$ cat config.mk
export PLATFORM = asap7
export DESIGN_NAME = gpio_input_controller
export DESIGN_NICKNAME = d
export VERILOG_FILES = /design/src/rtl/gpio_input_controller.sv
export SDC_FILE = /design/constraint.sdc
export NUM_CORES = 1
export LEC_CHECK = 0
export BUFFER_PORTS_ARGS = -buffer_cell BUFx4_ASAP7_75t_R
export CAP_MARGIN = 0
export CORE_UTILIZATION = 50
export CORNER = BC
export DETAILED_ROUTE_END_ITERATION = 10
export GPL_TIMING_DRIVEN = 0
export PLACE_DENSITY_LB_ADDON = 0.12
export SLEW_MARGIN = 40
export SYNTH_ARGS = -nofsm -noshare
export SYNTH_HDL_FRONTEND = slang
export SYNTH_SLANG_ARGS = --single-unit
$ cat constraint.sdc
# times in ps, capacitances in fF
create_clock -name clk -period 250 [get_ports clk]
set_input_delay 12.5 -clock clk [delete_from_list [all_inputs] [get_ports clk]]
set_output_delay 12.5 -clock clk [all_outputs]
set_load 0.5 [all_outputs]
$ cat src/rtl/gpio_input_controller.sv
// GPIO input port on the data-memory bus.
// Pins are double-flop synchronised, then debounced per pin. Debounced rising and
// falling edges latch into sticky pending flags that software clears by writing 1s.
// A registered level interrupt is raised when any pending flag is also enabled.
module gpio_input_controller #(
  parameter int                    DATA_WIDTH      = 8,
  parameter int                    ADDR_WIDTH      = 32,
  parameter int                    DEBOUNCE_CYCLES = 4,
  parameter int                    CNT_WIDTH       = 3,
  parameter logic [ADDR_WIDTH-1:0] DATA_ADDR       = 32'h10010028,
  parameter logic [ADDR_WIDTH-1:0] STATUS_ADDR     = 32'h1001002C,
  parameter logic [ADDR_WIDTH-1:0] IRQ_EN_ADDR     = 32'h10010030
) (
  input  logic                  clk,
  input  logic                  reset,
  input  logic [ADDR_WIDTH-1:0] addr_ram,
  input  logic                  we,
  input  logic [31:0]           wdata,
  input  logic [DATA_WIDTH-1:0] gpio_in,
  output logic [31:0]           rdata,
  output logic                  read_hit,
  output logic                  irq
);

  // Terminal count: a pin change is accepted on the edge where the counter sits here.
  localparam logic [CNT_WIDTH-1:0] CNT_LAST = CNT_WIDTH'(DEBOUNCE_CYCLES - 1);

  // Synchroniser flops.
  logic [DATA_WIDTH-1:0] sync1_q;
  logic [DATA_WIDTH-1:0] sync2_q;

  // Debounced levels and per-pin stability counters.
  logic [DATA_WIDTH-1:0]                deb_q;
  logic [DATA_WIDTH-1:0]                deb_d;
  logic [DATA_WIDTH-1:0][CNT_WIDTH-1:0] cnt_q;
  logic [DATA_WIDTH-1:0][CNT_WIDTH-1:0] cnt_d;

  // Pending event flags, interrupt enables and the registered interrupt.
  logic [DATA_WIDTH-1:0]   rise_q;
  logic [DATA_WIDTH-1:0]   rise_d;
  logic [DATA_WIDTH-1:0]   fall_q;
  logic [DATA_WIDTH-1:0]   fall_d;
  logic [2*DATA_WIDTH-1:0] irq_en_q;
  logic [2*DATA_WIDTH-1:0] irq_en_d;
  logic                    irq_q;

  // Bus write decode and derived edge/clear masks.
  logic                  status_wr;
  logic                  irq_en_wr;
  logic [DATA_WIDTH-1:0] rise_set;
  logic [DATA_WIDTH-1:0] fall_set;
  logic [DATA_WIDTH-1:0] rise_clr;
  logic [DATA_WIDTH-1:0] fall_clr;

  assign status_wr = we && (addr_ram == STATUS_ADDR);
  assign irq_en_wr = we && (addr_ram == IRQ_EN_ADDR);

  // Bits of the write bus above the status/enable fields carry no meaning here.
  generate
    if (2 * DATA_WIDTH < 32) begin : g_wdata_spare
      logic unused_wdata;
      assign unused_wdata = ^wdata[31:2*DATA_WIDTH];
    end
  endgenerate

  // Two-flop synchroniser per pin; nothing sits between the flops.
  always_ff @(posedge clk or negedge reset) begin
    if (!reset) begin
      sync1_q <= '0;
      sync2_q <= '0;
    end else begin
      sync1_q <= gpio_in;
      sync2_q <= sync1_q;
    end
  end

  // Debounce next state: a pin must differ from its debounced level for
  // DEBOUNCE_CYCLES consecutive cycles; any return to the old level restarts the count.
  always_comb begin
    deb_d = deb_q;
    cnt_d = cnt_q;
    for (int i = 0; i < DATA_WIDTH; i++) begin
      if (sync2_q[i] == deb_q[i]) begin
        cnt_d[i] = '0;
      end else if (cnt_q[i] == CNT_LAST) begin
        deb_d[i] = sync2_q[i];
        cnt_d[i] = '0;
      end else begin
        cnt_d[i] = cnt_q[i] + CNT_WIDTH'(1);
      end
    end
  end

  // Debounced level and counter registers.
  always_ff @(posedge clk or negedge reset) begin
    if (!reset) begin
      deb_q <= '0;
      cnt_q <= '0;
    end else begin
      deb_q <= deb_d;
      cnt_q <= cnt_d;
    end
  end

  // Pending flag next state: edges are detected on the same edge the debounced level
  // changes, and a set beats a simultaneous software clear of the same bit.
  always_comb begin
    rise_set = deb_d & ~deb_q;
    fall_set = ~deb_d & deb_q;
    rise_clr = status_wr ? wdata[DATA_WIDTH-1:0] : '0;
    fall_clr = status_wr ? wdata[2*DATA_WIDTH-1:DATA_WIDTH] : '0;
    rise_d   = (rise_q & ~rise_clr) | rise_set;
    fall_d   = (fall_q & ~fall_clr) | fall_set;
    irq_en_d = irq_en_wr ? wdata[2*DATA_WIDTH-1:0] : irq_en_q;
  end

  // Pending flags and interrupt enable registers.
  always_ff @(posedge clk or negedge reset) begin
    if (!reset) begin
      rise_q   <= '0;
      fall_q   <= '0;
      irq_en_q <= '0;
    end else begin
      rise_q   <= rise_d;
      fall_q   <= fall_d;
      irq_en_q <= irq_en_d;
    end
  end

  // Interrupt is built from registered state and registered again, so it cannot glitch;
  // it follows pending/enable changes by one cycle.
  always_ff @(posedge clk or negedge reset) begin
    if (!reset) begin
      irq_q <= 1'b0;
    end else begin
      irq_q <= |({fall_q, rise_q} & irq_en_q);
    end
  end

  assign irq = irq_q;

  // Combinational read decode, zero-extended to the 32-bit bus; reads never change state.
  always_comb begin
    rdata    = 32'h0;
    read_hit = 1'b0;
    if (addr_ram == DATA_ADDR) begin
      rdata    = 32'(deb_q);
      read_hit = 1'b1;
    end else if (addr_ram == STATUS_ADDR) begin
      rdata    = 32'({fall_q, rise_q});
      read_hit = 1'b1;
    end else if (addr_ram == IRQ_EN_ADDR) begin
      rdata    = 32'(irq_en_q);
      read_hit = 1'b1;
    end
  end

endmodule

==> results of run 1 <==
## cells in the mapped netlist
| master | count |
|---|---|
| AND3x1 | 8 |
| AND4x1 | 2 |
| OA22x2 | 8 |
| AOI211x1 | 1 |
| DFFASRHQNx1 | 81 |
| OR4x2 | 8 |
| NOR3x1 | 9 |
| BUFx3 | 1 |
| OA211x2 | 8 |
| INVx1 | 79 |
| BUFx2 | 26 |
| NAND2x1 | 26 |
| XOR2x2 | 16 |
| AND2x2 | 16 |
| OR2x2 | 2 |
| NOR2x1 | 11 |
| BUFx12f | 1 |
| AO222x2 | 8 |
| TIEHIx1 | 1 |
| AO22x1 | 8 |
| OR5x1 | 5 |
| TIELOx1 | 1 |
| AO32x1 | 16 |
| OR4x1 | 14 |
| OR3x1 | 3 |
| OA21x2 | 24 |
| BUFx6f | 1 |
| OR2x4 | 1 |
## timing repair
item                                    4_1_cts  5_1_grt
gates resized for setup                       2        0
hold endpoints to repair                     77        5
endpoints found under the setup margin       10        0
hold buffers                                 58        5
## flip-flops by register name, indices dropped and copies added (netlist names)
signal    count
cnt_q        24
deb_q         8
fall_q        8
irq           1
irq_en_q     16
rise_q        8
sync1_q       8
sync2_q       8
## worst reg2reg max path: stages (launching register included)
cell	delay (ps)
DFFASRHQNx1	55
XOR2x2	32
OA211x2	20
## power by group through the flow
stage / clock network (uW) / registers, uW / logic, uW
2_1_floorplan: 0 / 711 / 380
3_3_place_gp: 0 / 724 / 448
3_5_place_dp: 0 / 727 / 453
4_1_cts: 338 / 714 / 475
5_1_grt: 354 / 722 / 500
6_report: 336 / 715 / 480
## cells in the final DEF, fill, tap and decap left out, types with 24 or more instances in the layout
| cell | synthesis | layout |
|---|---|---|
| NAND2x1 | 26 | 26 |
| TIEHIx1 | 1 | 81 |
| BUFx2 | 26 | 88 |
| DFFASRHQNx1 | 81 | 81 |
| INVx1 | 79 | 79 |
| BUFx4 | 0 | 85 |
| OA21x2 | 24 | 24 |
## metal layers
layer | share of wire, % | GRT usage (%) | up-vias
M1 | - | - | 1678
M2 | 34 | 21.5 | 2373
M3 | 50 | 20.1 | 306
M4 | 10 | 3.79 | 69
M5 | 5.0 | 3.54 | 0
M6 | 0 | 0 | 0
M7 | 0 | 0 | -
## final cells by class
cell class,count,share of cell area (%)
sequential,81,38.7
multi-input combinational,194,27.9
timing repair buffer,139,15.6
tie,97,5.34
inverter,79,4.35
buffer,29,3.03
tap,78,2.86
clock buffer,11,1.74
clock inverter,5,0.551
## worst max path at each step
| stage | to | cells after the start | slack [ps] |
|---|---|---|---|
| floorplan | rdata[6] | 7 | 50 |
| global placement | rdata[15] | 9 | -8 |
| detailed placement | rdata[15] | 9 | -8 |
| CTS | rdata[15] | 9 | 8 |
| global route | rdata[15] | 9 | 2 |
| finish | rdata[15] | 9 | 6 |
## kinds of logic after synthesis
family                    Yosys count
xor gates and xnor gates           16
DFF                                81
buffers and inverters             108
and+or+nand+nor                   105
AOI/OAI and AO/OA                  73
other                               2
## metrics by stage
| stage | cells | worst slack [ps] | utilization [%] |
|---|---|---|---|
| 2_1_floorplan | 480 | 50.4 | - |
| 3_3_place_gp | 634 | -7.81 | 64.1 |
| 3_5_place_dp | 634 | -8.02 | 64.1 |
| 4_1_cts | 708 | 8.29 | 69.5 |
| 5_1_grt | 713 | 2.27 | 69.8 |
| 6_report | 713 | 6.42 | 69.8 |
==> impl_metrics.toml, run 1 <==
[clock_tree]
cts-buffers-inserted = 9
cts_tree = "built"
clk_latency_ps = 49
clk_pin_slew_ps = 19
postCtsSetupBuffers = 0
clock-root-buffer = "BUFx4"
clockBufferDepth = 2
h-tree-depth = 3
clock-sinks = 81

[logic_synthesis]
netlist_area_sq_um = 58.7
synth.area.top_cells = "DFFASRHQNx1 (52%), INVx1 (5.9%), XOR2x2 (4.4%)"
ys_ff_latch = 81
ys_warn_count = 1
synth-adder-area-share_pct = 0
avgSynthCellArea_sq_um = 0.153
synth_top_area_share_pct = 52.3
synth_compound_area_share_pct = 15.4
synth_cells = 385
yosysUniqueCellTypes = 28
synth_comb_area_leader = "simple AND/OR/NAND/NOR gates"
synth_xor_area_share_pct = 4.37
synth_seq_area_share_pct = 52.3
yosysTopAreaCell = "DFFASRHQNx1"
synthSimpleGateAreaFrac_pct = 17.9

[route]
dr.pass1.iters = 4
vias = 4426
ant_nets = 0
via_per_inst = 6.21
drt_iter0_markers = 145
wl_m4_um = 133
drc_errors = 0
dr_wl_m3_um = 650
drt_wl_total_um = 1300
wirelength_m2_um = 446
wl_per_cell_um = 1.82

[worst_setup_path]
required_ps = 238
slowest_stage = "OR5x1"
crit_path_start = "addr_ram[12]"
critPathMaxStageDelay_ps = 40
cp-end-kind = "primary output"
timing.rr.start = "sync2_q[1]"
path_cells = "BUFx4 -> OR4x1 -> OR5x1 -> OR5x1 -> BUFx6f -> NOR2x2 -> BUFx3 -> AO22x1 -> BUFx4"
crit_arrival_ps = 231
r2r_slack_ps = 130
cp-start-kind = "input pin"
crit_buf_inv = 4
rr_worst_depth = 2
crit_family = "simple AND/OR/NAND/NOR gates"
worstPathMaxFanout = 10
crit_type = "in2out"
worstReg2RegEnd = "cnt_q[5]"

[status]
violations = "negative hold slack"
status = "finished with violations"

[floorplan]
core_region_area_sq_um = 114
num_rows = 39
die_y_um = 12.8
die_area_sq_um = 165
die_x_um = 12.8
io_pins = 109
start_util_pct = 51.6

[power]
seqPwrFrac_pct = 46.7
pwr-share-clk_pct = 22.0
p_int_uw = 1050
p_leak_uw = 0.0414
p_sw_share_pct = 31.6
total_power_uw = 1530
power.density_nw_per_um2 = 19300
p_sw_uw = 484
vdd_drop_max_mv = 14.7
combPwrFrac_pct = 31.4

[timing]
setup_viol = 0
skew_ps = 3.03
max_freq_ghz = 4.11
grt_setup_unrepaired = "false"
finalSetupTns_ps = 0
period_minus_slack_ps = 244
relSlewSlack_pct = 37.0
hold_viol_final = 5
worst_pin_slew_ps = 202
hold_slack_ps = -13.1
min_period_over_period_pct = 97.4
slew_viol_final = 0

[global_routing]
gr-total-overflow = 0
grt_max_degree = 79
grt_pass1_wl_um = 2060
gr-usage-all-layers_pct = 9.94
grt_pass1_vias = 4297

[hold_path]
min_path_type = "in2async"

[finish]
fin_area_sq_um = 79.4
nNetsFinal = 705
synthToLayoutAreaGrowth_pct = 35.2
fillers = 616
multi_input_area_sq_um = 22.1
drive_above_1_share_pct = 43.5
ff_latch_area_sq_um = 30.7
diodes = 0

[placement]
place_congestion = 0.577
io_buffers = 76
place_area_sq_um = 72.9
hpwlAfterDp_um = 892

[job]
drv_cap = 0
Note: power is estimated with default switching activity, not from simulation.
==> inputs of run 2 (changes only) <==
ABC_AREA = 1   (was default)
==> run 2 against run 1 <==
  * Non-clock buffer count unchanged
  * Sequential share of layout area decreased by 4.0 points
  * The flow still finishes with violations (negative hold slack)
  * Hold slack improved by 12 ps
  * Combinational power decreased by 12%
  * Routed wire length increased by 1.6%
==> impl_metrics.toml, run 2 <==
[power]
p_sw_uw = 474
pwr-share-clk_pct = 22.7
p_leak_uw = 0.0472
combPwrFrac_pct = 32.7
vdd_drop_max_mv = 6.04
power.density_nw_per_um2 = 14600
p_int_uw = 818
p_sw_share_pct = 36.7
seqPwrFrac_pct = 44.6

[logic_synthesis]
synth.area.top_cells = "DFFASRHQNx1 (45%), OAI21x1 (6.9%), NOR2x1 (6.2%)"
synth_cells = 453
synth_top_area_share_pct = 45.2
synth_seq_area_share_pct = 45.2
yosysUniqueCellTypes = 29
yosysTopAreaCell = "DFFASRHQNx1"
ys_warn_count = 1
netlist_area_sq_um = 67.9
async_flop_share_pct = 100
synthTopCellsByCount = "DFFASRHQNx1 (81), INVx1 (67), NOR2x1 (48), OAI21x1 (40), NAND2x1 (35)"
avgSynthCellArea_sq_um = 0.150
ys_ff_latch = 81
ys.flop_type = "DFFASRHQNx1"
synth_most_common_cell = "DFFASRHQNx1"

[placement]
dp_worst_setup_slack_ps = 33.5
place_congestion = 0.578
io_buffers = 75
hpwlAfterDp_um = 962

[worst_setup_path]
timing.rr.start = "cnt_q[0]"
crit_buf_inv = 4
cp-end-kind = "primary output"
worstPathMaxFanout = 10
rr_worst_depth = 6
crit_family = "simple AND/OR/NAND/NOR gates"
crit_type = "in2out"
path_cells = "BUFx4 -> INVx1 -> NOR2x1 -> NAND2x1 -> NOR2x1 -> NAND2x2 -> BUFx12f -> NOR2x2 -> NAND2x2 -> OAI22x1 -> BUFx4"
critPathMaxStageDelay_ps = 33
r2r_slack_ps = 88
cp-start-kind = "input pin"
worstReg2RegEnd = "fall_q[0]"
crit_arrival_ps = 206
required_ps = 238
slowest_stage = "NAND2x2"

[floorplan]
die_y_um = 13.7
die_x_um = 13.7
num_rows = 42
die_area_sq_um = 186
core_region_area_sq_um = 132
io_pins = 109
start_util_pct = 51.6

[finish]
layout_common_cells = "BUFx2 (88), BUFx4 (84), DFFASRHQNx1 (81), TIEHIx1 (81), INVx1 (67)"
multi_input_area_sq_um = 31.6
reg_top3 = "cnt_q: 24 flops, irq_en_q: 16 flops"
diodes = 0
final_common_cell = "BUFx2"
ff_latch_area_sq_um = 30.7
fillers = 710
nNetsFinal = 776
largest_register_ffs = 24
drive_above_1_share_pct = 32.5
synthToLayoutAreaGrowth_pct = 30.4
largest_register = "cnt_q"

[status]
status = "finished with violations"
violations = "negative hold slack"

[clock_tree]
postCtsHoldBufs = 63
clock-root-buffer = "BUFx4"
clk_pin_slew_ps = 19
clockBufferDepth = 2
cts-resized-gates = 0
clock-sinks = 81
clk_latency_ps = 48
h-tree-depth = 3
postCtsSetupBuffers = 0
cts_tree = "built"
cts-buffers-inserted = 9

[timing]
relSlewSlack_pct = 42.1
worst_pin_slew_ps = 185
slew_viol_final = 0
skew_ps = 3.39
min_period_over_period_pct = 87.5
setup_viol = 0
period_minus_slack_ps = 219
grt_setup_unrepaired = "false"
hold_slack_ps = -0.951
fin_ws_ps = 31.3
hold_viol_final = 1
max_freq_ghz = 4.57
finalSetupTns_ps = 0

[global_routing]
gr-usage-all-layers_pct = 9.17
grt_max_degree = 82
gr-total-overflow = 0
grt_pass1_vias = 4580
grt_pass1_wl_um = 2150

[route]
dr.pass1.iters = 3
via_per_inst = 5.90
wl_per_cell_um = 1.67
drt_iter0_markers = 83
vias = 4659
drt_wl_total_um = 1320
drc_errors = 0
ant_nets = 0

[hold_path]
min_path_type = "in2async"

[job]
drv_cap = 0
==> run 2: power groups by stage <==
| stage | clock [uW] | sequential [uW] | combinational, uW |
|---|---|---|---|
| floorplan | 0 | 579 | 327 |
| global placement | 0 | 585 | 392 |
| detailed placement | 0 | 588 | 399 |
| CTS | 295 | 576 | 420 |
| global route | 310 | 581 | 442 |
| finish | 293 | 576 | 423 |
==> run 2: cell type report <==
| type | count | share of cell area [%] |
|---|---|---|
| tap | 84 | 2.77 |
| multi-input combinational | 275 | 35.6 |
| clock inverter | 4 | 0.395 |
| sequential | 81 | 34.7 |
| timing repair buffer | 142 | 14.2 |
| clock buffer | 11 | 1.32 |
| inverter | 69 | 3.44 |
| buffer | 26 | 2.80 |
| tie | 97 | 4.79 |
==> run 2: kinds of logic (layout without fill, tap and decap cells) <==
group	Yosys count	in the layout	share of synthesized area [%]
compound gates	93	93	15.6
buf+inv	95	252	8.14
simple gates	174	174	29.0
flops	81	81	45.2
other cells	2	97	0.129
xor+xnor	8	8	1.89
==> run 2: stage by stage <==
| step | hold WS, ps | power, uW | util [%] | area [sq um] | instances |
|---|---|---|---|---|---|
| after floorplan | -4.40 | 907 | - | 72.0 | 548 |
| after global placement | 18.7 | 977 | 62.4 | 82.1 | 707 |
| after detailed placement | 18.8 | 987 | 62.4 | 82.1 | 707 |
| after CTS | 0.164 | 1290 | 67.0 | 88.2 | 785 |
| after global routing | 0.282 | 1330 | 67.2 | 88.5 | 789 |
| final | -0.951 | 1290 | 67.2 | 88.5 | 789 |
==> run 2: worst max path at each step <==
| stage | to | cells after the start | from |
|---|---|---|---|
| 3_3_place_gp | rdata[9] | 11 | addr_ram[16] |
| 3_5_place_dp | rdata[8] | 11 | addr_ram[16] |
| 6_report | rdata[14] | 11 | addr_ram[16] |
| 4_1_cts | rdata[9] | 11 | addr_ram[16] |
| 5_1_grt | rdata[9] | 11 | addr_ram[16] |
| 2_1_floorplan | rise_q[4] | 9 | addr_ram[8] |
==> run 2: worst register-to-register path, delay by kind of cell (launching register included) <==
kind / cells / stage delay, ps
simple gates: 3 / 54
flops: 1 / 48
buf+inv: 1 / 17
compound gates: 2 / 30
==> run 2: per-layer routing <==
layer	global-route usage (%)	wire length (um)	up-vias
M6	0	0	0
M4	2.89	131	49
M3	18.1	642	262
M7	0	0	-
M5	2.93	45	0
M2	21.1	497	2514
M1	-	-	1834
